$ cat src/rtl/instr_fetch_unit_pkg.sv
// Shared types and constants for the instruction fetch front-end.
// Imported by instr_fetch_unit and its fetch_buffer2 sub-module.
package instr_fetch_unit_pkg;

    localparam int unsigned PcWidth   = 16;
    localparam int unsigned InstWidth = 16;

    localparam logic [PcWidth-1:0] DefaultResetPc = 16'h0000;
    localparam logic [PcWidth-1:0] DefaultPcInc   = 16'd2;
    localparam logic [4:0]         DefaultHaltOpc = 5'b00000;
    localparam logic [4:0]         NopOpc         = 5'b11111;

    typedef enum logic [1:0] {
        StRun,
        StHaltPend,
        StHalted
    } fetchState_e;

    typedef struct packed {
        logic [PcWidth-1:0]   pc;
        logic [InstWidth-1:0] inst;
    } fetchEntry_t;

    function automatic logic opcodeIs(logic [InstWidth-1:0] inst, logic [4:0] opc);
        return inst[InstWidth-1 -: 5] == opc;
    endfunction

endpackage

$ cat src/rtl/fetch_buffer2.sv
// Two-entry FIFO of {pc, inst} between fetch and decode.
// Flush dominates push and pop; the head is always driven from storage.
module fetch_buffer2
    import instr_fetch_unit_pkg::*;
(
    input  logic        clk,
    input  logic        rst,
    input  logic        push_i,
    input  fetchEntry_t pushEntry_i,
    input  logic        pop_i,
    input  logic        flush_i,
    output logic [1:0]  count_o,
    output fetchEntry_t head_o
);

    fetchEntry_t mem_q [2];
    logic        rdPtr_q;
    logic        wrPtr_q;
    logic [1:0]  count_q;
    logic        doPop;
    logic        doPush;

    always_comb begin
        doPop  = pop_i && (count_q != 2'd0);
        doPush = push_i && ((count_q != 2'd2) || doPop);
    end

    always_ff @(posedge clk or negedge rst) begin
        if (!rst) begin
            mem_q[0] <= '0;
            mem_q[1] <= '0;
            rdPtr_q  <= 1'b0;
            wrPtr_q  <= 1'b0;
            count_q  <= 2'd0;
        end else if (flush_i) begin
            rdPtr_q <= 1'b0;
            wrPtr_q <= 1'b0;
            count_q <= 2'd0;
        end else begin
            if (doPush) begin
                mem_q[wrPtr_q] <= pushEntry_i;
                wrPtr_q        <= ~wrPtr_q;
            end
            if (doPop) begin
                rdPtr_q <= ~rdPtr_q;
            end
            count_q <= count_q + {1'b0, doPush} - {1'b0, doPop};
        end
    end

    assign count_o = count_q;
    assign head_o  = mem_q[rdPtr_q];

endmodule

$ cat src/rtl/instr_fetch_unit.sv
// Fetch stage: owns the PC, issues single-cycle imem reads and hands {pc, inst, pc+2}
// to decode through a 2-entry buffer, with redirect squash and HALT stop.
module instr_fetch_unit
    import instr_fetch_unit_pkg::*;
#(
    parameter logic [PcWidth-1:0] RESET_PC = DefaultResetPc,
    parameter logic [4:0]         HALT_OPC = DefaultHaltOpc,
    parameter logic [PcWidth-1:0] PC_INC   = DefaultPcInc
) (
    input  logic                 clk,
    input  logic                 rst,
    output logic                 imem_req,
    output logic [PcWidth-1:0]   imem_addr,
    input  logic [InstWidth-1:0] imem_rdata,
    input  logic                 redirect_valid,
    input  logic [PcWidth-1:0]   redirect_pc,
    input  logic                 id_ready,
    output logic                 if_valid,
    output logic [PcWidth-1:0]   if_pc,
    output logic [InstWidth-1:0] if_inst,
    output logic [PcWidth-1:0]   if_pc_plus2,
    output logic                 halted
);

    fetchState_e        state_q, state_d;
    logic [PcWidth-1:0] fetchPc_q, fetchPc_d;
    logic [PcWidth-1:0] outPc_q, outPc_d;
    logic               outstanding_q, outstanding_d;

    logic [1:0]  bufCount;
    fetchEntry_t bufHead;
    fetchEntry_t pushEntry;
    logic        redirect;
    logic        push;
    logic        pop;
    logic        haltPush;
    logic        haltPop;
    logic [1:0]  inFlight;
    logic        issue;

    // Redirects are dead once HALT has been accepted.
    assign redirect  = redirect_valid && (state_q != StHalted);
    assign push      = outstanding_q && !redirect;
    assign pop       = if_valid && id_ready;
    assign haltPush  = push && opcodeIs(imem_rdata, HALT_OPC);
    assign haltPop   = pop && opcodeIs(bufHead.inst, HALT_OPC);
    assign pushEntry = '{pc: outPc_q, inst: imem_rdata};

    // Credit counts the entry leaving this cycle so a full-speed stream keeps issuing.
    assign inFlight = bufCount - {1'b0, pop} + {1'b0, outstanding_q};
    assign issue    = (state_q == StRun) && !redirect_valid && (inFlight < 2'd2) && !haltPush;

    fetch_buffer2 u_buffer (
        .clk         (clk),
        .rst         (rst),
        .push_i      (push),
        .pushEntry_i (pushEntry),
        .pop_i       (pop),
        .flush_i     (redirect),
        .count_o     (bufCount),
        .head_o      (bufHead)
    );

    always_ff @(posedge clk or negedge rst) begin
        if (!rst) begin
            state_q <= StRun;
        end else begin
            state_q <= state_d;
        end
    end

    always_comb begin
        state_d = state_q;
        if (redirect) begin
            state_d = StRun;
        end else begin
            unique case (state_q)
                StRun:      if (haltPush) state_d = StHaltPend;
                StHaltPend: if (haltPop)  state_d = StHalted;
                StHalted:   state_d = StHalted;
                default:    state_d = StRun;
            endcase
        end
    end

    always_comb begin
        imem_req    = rst && issue;
        imem_addr   = fetchPc_q;
        halted      = (state_q == StHalted);
        if_valid    = (bufCount != 2'd0) && (state_q != StHalted);
        if_pc       = if_valid ? bufHead.pc : '0;
        if_inst     = if_valid ? bufHead.inst : '0;
        if_pc_plus2 = if_valid ? bufHead.pc + PC_INC : '0;
    end

    always_comb begin
        fetchPc_d     = fetchPc_q;
        outPc_d       = outPc_q;
        outstanding_d = issue;
        if (redirect) begin
            fetchPc_d = redirect_pc;
        end else if (issue) begin
            outPc_d   = fetchPc_q;
            fetchPc_d = fetchPc_q + PC_INC;
        end
    end

    always_ff @(posedge clk or negedge rst) begin
        if (!rst) begin
            fetchPc_q     <= RESET_PC;
            outPc_q       <= '0;
            outstanding_q <= 1'b0;
        end else begin
            fetchPc_q     <= fetchPc_d;
            outPc_q       <= outPc_d;
            outstanding_q <= outstanding_d;
        end
    end

endmodule

$ cat config.mk
export PLATFORM = asap7
export DESIGN_NAME = instr_fetch_unit
export DESIGN_NICKNAME = d
export VERILOG_FILES = /design/src/rtl/instr_fetch_unit_pkg.sv /design/src/rtl/fetch_buffer2.sv /design/src/rtl/instr_fetch_unit.sv
export SDC_FILE = /design/constraint.sdc
export NUM_CORES = 1
export LEC_CHECK = 0
export ABC_AREA = 1
export BUFFER_PORTS_ARGS = -buffer_cell BUFx2_ASAP7_75t_R
export CAP_MARGIN = 20
export CORE_MARGIN = 3
export CORE_UTILIZATION = 40
export CORNER = WC
export DETAILED_ROUTE_END_ITERATION = 12
export SLEW_MARGIN = 0
export SYNTH_ARGS = -nofsm -noshare
export SYNTH_HDL_FRONTEND = slang
export SYNTH_SLANG_ARGS = --single-unit
export TNS_END_PERCENT = 100
$ cat constraint.sdc
# times in ps, capacitances in fF
create_clock -name clk -period 1010 [get_ports clk]
set_input_delay 50.5 -clock clk [delete_from_list [all_inputs] [get_ports clk]]
set_output_delay 50.5 -clock clk [all_outputs]
set_load 2 [all_outputs]
==> flow_metrics.env, run 1 <==
export IMPL_p_clk_share_pct=9.1
export IMPL_dieHeight_um=21.0
export IMPL_clock_sinks=103
export IMPL_syn_area_per_cell_um2=0.139
export IMPL_worstPathRequired_ps=960
export IMPL_finalWirelength_um=2040
export IMPL_ys_warn_count=1
export IMPL_ys_seq_area_share_pct=43.7
export IMPL_grt_pass1_wl_um=3170
export IMPL_gp_congestion=0.547
export IMPL_htreeDepth=3
export IMPL_setup_violations=0
export IMPL_drt_iter0_markers=129
export IMPL_multi_input_area_um2=44.7
export IMPL_hold_viol=0
export IMPL_synth_top_area_share_pct=43.7
export IMPL_port_buffers=102
export IMPL_p_comb_share_pct=57.6
export IMPL_numCtsBuffers=9
export IMPL_dpl_cell_count=927
export IMPL_leakagePower_nw=978
export IMPL_syn_area_um2=89.4
export IMPL_drc=0
export IMPL_finalCriticalPeriod_ps=797
export IMPL_peakVddDrop_v=0.00171
export IMPL_crit_chain="NAND2x2 > AND2x2 > INVx1 > BUFx2 > OR3x1 > NOR2x1 > AO21x1 > BUFx2"
export IMPL_grt_usage_pct=5.60
export IMPL_cp_start_kind="register"
export IMPL_ys_ff_latch=103
export IMPL_clkTransAtPathRegs_ps=48
export IMPL_tns_ps=0
export IMPL_wl_per_cell_um=2.10
export IMPL_drive_gt1_share_pct=31.7
export IMPL_arrival_ps=747
export IMPL_p_int_mw=0.351
export IMPL_power_switching_mw=0.263
export IMPL_synth_top_area_cell="DFFASRHQNx1"
export IMPL_cp_slowest_stage_delay_ps=120
export IMPL_fin_util_pct=48.9
export IMPL_die_w_um=21.0
export IMPL_cts_buffer_depth=2
export IMPL_crit_top_cell="BUFx2"
export IMPL_ant_nets=0
export IMPL_grt_max_degree=70
export IMPL_fill_cells=1183
export IMPL_overflow=0
export IMPL_end_kind="output pin"
export IMPL_cts_setup_buffers=0
export IMPL_ys_top_cells_by_area="DFFASRHQNx1 44%, NAND2x1 10%, OA21x2 7.5%"
export IMPL_cts_root_buffer="BUFx4"
export IMPL_vias_per_cell=6.42
export IMPL_instances_no_fill=973
export IMPL_clock_skew_final_ps=7.08
export IMPL_synthCells=645
export IMPL_synth_cell_types=30
export IMPL_setup_slack_ps=213
export IMPL_slew_limit_headroom_pct=22.5
export IMPL_num_vias=6244
export IMPL_dpl_hpwl_um=1520
export IMPL_cts_tree="built"
export IMPL_first_global_vias=5792
export IMPL_die_area_um2=439
export IMPL_io_pins=103
export IMPL_syn_to_final_growth_pct=19.0
export IMPL_clock_latency_ps=97
export IMPL_cpMaxStageDelayCell="DFFASRHQNx1"
export IMPL_cts_hold_buf=24
export IMPL_cts_resized=0
export IMPL_rows=54
export IMPL_finalMaxSlewViolations=0
export IMPL_pwr_share_seq_pct=33.3
export IMPL_start_util_pct=41.1
export IMPL_antennaDiodeCount=0
export IMPL_fin_crit_sh_pct=79.0
export IMPL_swShare_pct=42.8
export IMPL_seqCellArea_um2=39.0
export IMPL_dp_slack_ps=306
export IMPL_worst_path_max_fanout=30
export IMPL_hold_class="primary input to register"
export IMPL_rsz0062_at_grt="no"
export IMPL_nets=896
export IMPL_status="complete, no violations"
export IMPL_fmax_mhz=1250
export IMPL_cellPowerDensity_nw_per_um2=5780
export IMPL_tightest_slew_ps=248
export IMPL_core_area_um2=217
export IMPL_path_class="register to output pin"
export IMPL_drt_pass1_iterations=4
export IMPL_maxCapViolations=0
==> worst max-delay path, delay by kind of cell, from the launching register on <==
family	cells	cell delay, ps
compound gates	1	25
buf+inv	3	219
flops	1	120
simple gates	4	276
==> final cells by class <==
type | count | share of cell area (%)
clock buffer | 12 | 1.41
timing repair buffer | 138 | 9.66
sequential | 103 | 36.7
multi-input combinational | 449 | 42.0
clock inverter | 4 | 0.576
tap | 108 | 2.96
tie | 103 | 4.24
inverter | 56 | 2.40
==> power by group through the flow <==
stage / clock, mW / sequential [mW] / combinational, mW
floorplan: 0 / 0.202 / 0.292
global placement: 0 / 0.207 / 0.355
detailed placement: 0 / 0.208 / 0.358
CTS: 0.0576 / 0.205 / 0.360
global route: 0.0604 / 0.208 / 0.377
finish: 0.0563 / 0.205 / 0.354
==> synthesized netlist by cell type <==
master,n
DFFASRHQNx1,103
AND2x4,1
BUFx6f,2
NOR3x1,2
AOI22x1,1
OR2x2,2
NAND3x1,20
OAI21x1,32
OR3x1,4
TIEHIx1,1
NOR2x1,69
AO21x1,54
NAND2x2,3
BUFx2,26
OA21x2,66
BUFx12f,1
AND4x1,2
INVx1,51
INVx3,1
BUFx3,7
NAND2x1,105
AND2x2,26
OA211x2,1
INVx2,4
AND3x1,33
NAND3x2,1
XNOR2x2,1
AOI21x1,12
OR4x1,1
XOR2x2,13
==> final timing paths <==
path	from	end	slack [ps]	cells past startpoint
min in group asynchronous	rst	u_buffer.mem_q[14]	30	3
worst max register to register	state_q[0]	u_buffer.mem_q[42]	296	7
worst max-delay path	state_q[0]	if_pc_plus2[10]	213	8
worst min register to register	u_buffer.mem_q[63]	u_buffer.mem_q[63]	82	1
max in group asynchronous	rst	imem_addr[4]	889	3
worst min-delay path	imem_rdata[8]	u_buffer.mem_q[8]	8	3
==> state kept, by name, summed over array words and instances, names as in the netlist <==
register	flops
u_buffer.wrPtr_q	1
imem_addr	16
u_buffer.count_o	2
u_buffer.rdPtr_q	1
u_buffer.mem_q	64
outPc_q	16
state_q	2
outstanding_q	1
==> per-stage QoR <==
stage / hold WS (ps) / instance area [um^2] / power (mW)
floorplan: 22.3 / 93.9 / 0.494
global placement: 83.4 / 102 / 0.562
detailed placement: 83.9 / 102 / 0.566
CTS: 2.92 / 106 / 0.622
global route: 0.0124 / 106 / 0.646
finish: 8.16 / 106 / 0.615
==> cells by family (layout without fill, tap and decap cells) <==
family,Yosys count,count (layout),synth area share [%]
flip-flops,103,103,43.7
AO/OA/AOI/OAI,166,166,18.9
other,1,103,0.0489
XOR/XNOR,14,14,2.51
AND/OR/NAND/NOR,269,269,28.7
buffers and inverters,92,210,6.26
==> metal layers <==
layer | vias to the layer above | global-route usage, % | wire [um]
M1 | 2405 | - | -
M2 | 3513 | 12.9 | 834
M3 | 277 | 10.3 | 911
M4 | 49 | 2.83 | 235
M5 | 0 | 1.32 | 58
M6 | 0 | 0 | 0
M7 | - | 0 | 0
==> layout by cell type (no fill, tap or decap) <==
master,n
BUFx2,132
NAND2x1,105
DFFASRHQNx1,103
TIEHIx1,103
NOR2x1,69
OA21x2,66
AO21x1,54
INVx1,50
AND3x1,33
OAI21x1,32
AND2x2,26
NAND3x1,20
XOR2x2,13
AOI21x1,12
BUFx4,10
INVx2,5
OR3x1,4
NAND2x2,3
NOR3x1,2
OR2x2,2
AND4x1,2
BUFx10,2
INVx4,2
BUFx5,2
BUFx3,2
NAND3x2,1
AND2x4,1
AOI22x1,1
XNOR2x2,1
INVx3,1
OR4x1,1
OA211x2,1
CKINVDCx5p33,1
INVx6,1
BUFx8,1
BUFx6f,1
No activity file was read; power rests on OpenSTA's default activity.
==> inputs of run 2 (changes only) <==
==> constraint.sdc (replaced) <==
# times in ps, capacitances in fF
create_clock -name clk -period 820 [get_ports clk]
set_input_delay 41 -clock clk [delete_from_list [all_inputs] [get_ports clk]]
set_output_delay 41 -clock clk [all_outputs]
set_load 2 [all_outputs]
==> run 2 against run 1 <==
Net effect:
- non-clock buffer count up 16
- clock-buffer cell count rose by 1
- clock power grew 20%
- sequential power rose by 23%
- combinational power up 24%
- largest cell class unchanged
- largest power group unchanged
==> flow_metrics.env, run 2 (synthesis results as in run 1) <==
export IMPL_die_w_um=21.0
export IMPL_largest_register_ffs=64
export IMPL_vias_per_cell=6.38
export IMPL_clock_skew_final_ps=8.57
export IMPL_io_pins=103
export IMPL_clkTransAtPathRegs_ps=45
export IMPL_start_util_pct=41.1
export IMPL_ant_nets=0
export IMPL_htreeDepth=3
export IMPL_dieHeight_um=21.0
export IMPL_die_area_um2=439
export IMPL_grt_usage_pct=5.70
export IMPL_path_class="register to output pin"
export IMPL_fin_crit_sh_pct=91.2
export IMPL_maxCapViolations=0
export IMPL_status="complete, no violations"
export IMPL_peakVddDrop_v=0.00196
export IMPL_numCtsBuffers=9
export IMPL_finalMaxSlewViolations=0
export IMPL_swShare_pct=42.8
export IMPL_drc=0
export IMPL_grt_max_degree=44
export IMPL_drt_iter0_markers=140
export IMPL_setup_violations=0
export IMPL_worst_path_max_fanout=43
export IMPL_tightest_slew_ps=239
export IMPL_fin_util_pct=49.4
export IMPL_hold_viol=0
export IMPL_finalCriticalPeriod_ps=748
export IMPL_core_area_um2=217
export IMPL_cp_start_kind="register"
export IMPL_rsz0062_at_grt="no"
export IMPL_first_global_vias=5796
export IMPL_pwr_share_seq_pct=33.2
export IMPL_worstPathRequired_ps=779
export IMPL_tns_ps=0
export IMPL_cellPowerDensity_nw_per_um2=7070
export IMPL_wl_per_cell_um=2.09
export IMPL_p_comb_share_pct=57.9
export IMPL_fill_cells=1182
export IMPL_cts_hold_buf=42
export IMPL_p_clk_share_pct=8.9
export IMPL_antennaDiodeCount=0
export IMPL_syn_to_final_growth_pct=20.0
export IMPL_most_common_layout_cells="149 x BUFx2, 105 x NAND2x1, 103 x DFFASRHQNx1, 103 x TIEHIx1, 69 x NOR2x1"
export IMPL_arrival_ps=707
export IMPL_finalWirelength_um=2060
export IMPL_slew_limit_headroom_pct=25.4
export IMPL_gp_congestion=0.528
export IMPL_dpl_hpwl_um=1550
export IMPL_power_switching_mw=0.324
export IMPL_clock_sinks=103
export IMPL_clock_latency_ps=98
export IMPL_num_vias=6308
export IMPL_hold_class="primary input to register"
export IMPL_drt_pass1_iterations=4
export IMPL_end_kind="output pin"
export IMPL_p_int_mw=0.433
export IMPL_cts_setup_buffers=0
export IMPL_cts_tree="built"
export IMPL_multi_input_area_um2=44.7
export IMPL_cts_root_buffer="BUFx4"
export IMPL_regMostFlops="u_buffer.mem_q"
export IMPL_drive_gt1_share_pct=32.9
export IMPL_grt_pass1_wl_um=3240
export IMPL_rows=54
export IMPL_cts_buffer_depth=2
export IMPL_port_buffers=102
export IMPL_leakagePower_nw=992
export IMPL_overflow=0
export IMPL_seqCellArea_um2=39.0
export IMPL_cts_resized=0
export IMPL_layout_commonest_cell="BUFx2"
export IMPL_fmax_mhz=1340
export IMPL_nets=912
## run 2: worst max-delay path, stage by stage, from the launching register on
cell and delay (ps):
DFFASRHQNx1 127, BUFx6f 79, INVx2 90, AO21x1 70, NOR2x1 20, INVx1 23, NOR3x1 67, AND3x1 64
NOR2x1 18, BUFx2 36
## run 2: layer usage
| layer | up-vias | track usage (%) | wire length [um] |
|---|---|---|---|
| M3 | 307 | 10.3 | 920 |
| M7 | - | 0 | 0 |
| M2 | 3513 | 13.3 | 838 |
| M4 | 51 | 3.05 | 249 |
| M1 | 2437 | - | - |
| M5 | 0 | 1.31 | 56 |
| M6 | 0 | 0 | 0 |
## run 2: cell type report
cell class              count  area share (%)
clock buffers              13            1.44
clock inverters             3           0.272
inverters                  56            2.38
multi-input cells         449            41.7
flip-flops and latches    103            36.4
well taps                 108            2.94
tie cells                 103            4.20
repair buffers            154            10.7
## run 2: through the flow
| stage | worst slack [ps] | cells | hold WS, ps | instance area (um^2) | total power [mW] |
|---|---|---|---|---|---|
| 2_1_floorplan | 349 | 747 | 12.8 | 93.9 | 0.608 |
| 3_3_place_gp | 183 | 931 | 74.2 | 102 | 0.694 |
| 3_5_place_dp | 171 | 931 | 74.2 | 102 | 0.698 |
| 4_1_cts | 67.3 | 989 | 6.35 | 107 | 0.767 |
| 5_1_grt | 37.2 | 989 | 4.91 | 107 | 0.796 |
| 6_report | 71.8 | 989 | 9.99 | 107 | 0.758 |
## run 2: worst paths after layout
path	from	endpoint	slack [ps]	cells after the start
max in group asynchronous	rst	u_buffer.rdPtr_q	718	3
min reg2reg	u_buffer.mem_q[56]	u_buffer.mem_q[56]	85	1
min	redirect_pc[7]	imem_addr[7]	10	5
max reg2reg	state_q[0]	outPc_q[11]	157	7
min in group asynchronous	rst	u_buffer.mem_q[10]	37	3
max	u_buffer.rdPtr_q	if_pc_plus2[14]	72	9
## run 2: power groups by stage
stage	sequential (mW)	combinational (mW)	clock [mW]
floorplan	0.249	0.360	0
finish	0.252	0.439	0.0674
CTS	0.252	0.446	0.0689
global placement	0.255	0.438	0
detailed placement	0.256	0.442	0
global route	0.256	0.468	0.0721
==> inputs of run 3 (changes only) <==
--- a/config.mk
+++ b/config.mk
@@ -12,6 +12,7 @@
 export CORE_UTILIZATION = 40
 export CORNER = WC
 export DETAILED_ROUTE_END_ITERATION = 12
+export PLACE_DENSITY_LB_ADDON = 0.1
 export SLEW_MARGIN = 0
 export SYNTH_ARGS = -nofsm -noshare
 export SYNTH_HDL_FRONTEND = slang
==> run 3 against run 2 <==
Net effect:
- first-iteration DRC count rose by 4.3%
- core utilization increased by 0.11 points
- non-clock buffer count increased by 1
- hold slack worse by 0.43 ps
- clock-buffer cell count increased by 1
- die area stayed put
- clock power up 7.1%
- design area grew 0.22%
- critical path depth fell by 1
- highest routed layer unchanged
==> flow_metrics.env, run 3 (synthesis results as in run 1) <==
export IMPL_status="complete, no violations"
export IMPL_htreeDepth=3
export IMPL_maxCapViolations=0
export IMPL_syn_to_final_growth_pct=20.2
export IMPL_wl_per_cell_um=2.07
export IMPL_start_util_pct=41.1
export IMPL_hold_class="primary input to register"
export IMPL_arrival_ps=709
export IMPL_most_common_layout_cells="148 x BUFx2, 105 x NAND2x1, 103 x DFFASRHQNx1, 103 x TIEHIx1, 69 x NOR2x1"
export IMPL_drt_iter0_markers=146
export IMPL_cellPowerDensity_nw_per_um2=7090
export IMPL_fin_util_pct=49.5
export IMPL_hold_path_startpoint="redirect_pc[7]"
export IMPL_dieHeight_um=21.0
export IMPL_cts_setup_buffers=0
export IMPL_rr_worst_depth=7
export IMPL_first_global_vias=5860
export IMPL_setup_slack_ps=69.7
export IMPL_postPlaceCellArea_um2=102
export IMPL_end_kind="output pin"
export IMPL_layout_commonest_cell="BUFx2"
export IMPL_clock_skew_final_ps=7.79
export IMPL_drt_pass1_iterations=4
export IMPL_cts_tree="built"
export IMPL_leakagePower_nw=998
export IMPL_ant_nets=0
export IMPL_dpl_hpwl_um=1530
export IMPL_worst_path_max_fanout=18
export IMPL_cp_start_kind="register"
export IMPL_clock_latency_ps=98
export IMPL_hold_viol=0
export IMPL_design_area_um2=107
export IMPL_finalWirelength_um=2050
export IMPL_setup_violations=0
export IMPL_grt_max_degree=44
export IMPL_reg2reg_slack_ps=149
export IMPL_fin_crit_sh_pct=91.5
export IMPL_rows=54
export IMPL_nets=913
export IMPL_grt_pass1_wl_um=3180
export IMPL_crit_chain="BUFx3 > OAI21x1 > AND2x2 > NAND3x1 > NOR3x1 > AO21x1 > NOR2x1 > BUFx2"
export IMPL_clkTransAtPathRegs_ps=45
export IMPL_slew_limit_headroom_pct=15.6
export IMPL_r2r_end="outPc_q[10]"
export IMPL_dpl_cell_count=933
export IMPL_cts_buffer_depth=2
export IMPL_overflow=0
export IMPL_cts_root_buffer="BUFx4"
export IMPL_peakVddDrop_v=0.00197
export IMPL_rsz0062_at_grt="no"
export IMPL_die_area_um2=439
export IMPL_drc=0
export IMPL_gp_congestion=0.520
export IMPL_regMostFlops="u_buffer.mem_q"
export IMPL_tns_ps=0
export IMPL_fmax_mhz=1330
export IMPL_worstPathRequired_ps=779
export IMPL_tightest_slew_ps=270
export IMPL_dp_slack_ps=157
export IMPL_instances_no_fill=990
export IMPL_io_pins=103
export IMPL_port_buffers=102
export IMPL_die_w_um=21.0
export IMPL_clock_sinks=103
export IMPL_drive_gt1_share_pct=33.0
export IMPL_finalCriticalPeriod_ps=750
export IMPL_cpMaxStageDelayCell="DFFASRHQNx1"
export IMPL_numCtsBuffers=9
export IMPL_timing_rr_start="state_q[0]"
export IMPL_grt_usage_pct=5.61
export IMPL_largest_register_ffs=64
export IMPL_crit_end="if_pc_plus2[11]"
export IMPL_cp_slowest_stage_delay_ps=206
export IMPL_critical_path_startpoint="u_buffer.rdPtr_q"
export IMPL_finalMaxSlewViolations=0
export IMPL_core_area_um2=217
export IMPL_path_class="register to output pin"
export IMPL_vias_per_cell=6.33
export IMPL_antennaDiodeCount=0
export IMPL_num_vias=6269
==> run 3: stage by stage <==
stage	hold WS (ps)	power, mW
after floorplan	12.8	0.608
after global placement	69.3	0.694
after detailed placement	69.9	0.698
after CTS	5.79	0.772
after global routing	4.93	0.800
final	9.56	0.762
==> run 3: worst min path at each step <==
stage                                    end  cells after the start
after detailed placement  u_buffer.mem_q[53]                      1
after global routing            imem_addr[0]                      4
after global placement    u_buffer.mem_q[53]                      1
final                           imem_addr[7]                      5
after CTS                       imem_addr[7]                      5
after floorplan                 imem_addr[0]                      0
==> run 3: timing repair <==
item	4_1_cts	5_1_grt
hold endpoints to repair	60	0
hold buffers	41	0
gates resized for setup	0	0
==> run 3: area by class of cell <==
cell class / instances / area, um^2
Fill cell: 1224 / 110
Multi-Input combinational cell: 449 / 44.7
Sequential cell: 103 / 39.0
Timing Repair Buffer: 155 / 11.5
Tie cell: 103 / 4.51
Tap cell: 108 / 3.15
Inverter: 56 / 2.55
Clock buffer: 14 / 1.78
Clock inverter: 2 / 0.219
==> run 3: power by group <==
group          switching (mW)  internal [mW]
logic                   0.233          0.202
clock network          0.0391         0.0330
registers              0.0501          0.204
==> run 3: routing by layer <==
metal / up-vias / wire, um / track usage (%)
M7: - / 0 / 0
M6: 0 / 0 / 0
M5: 0 / 75 / 1.62
M4: 54 / 223 / 2.61
M3: 269 / 899 / 10.0
M2: 3507 / 850 / 13.3
M1: 2439 / - / -
==> run 3: worst max-delay path, delay by kind of cell, from the launching register on <==
kind	cells	cell delay [ps]
AND/OR/NAND/NOR	4	183
flip-flops	1	206
AO/OA/AOI/OAI	2	89
buffers and inverters	2	126
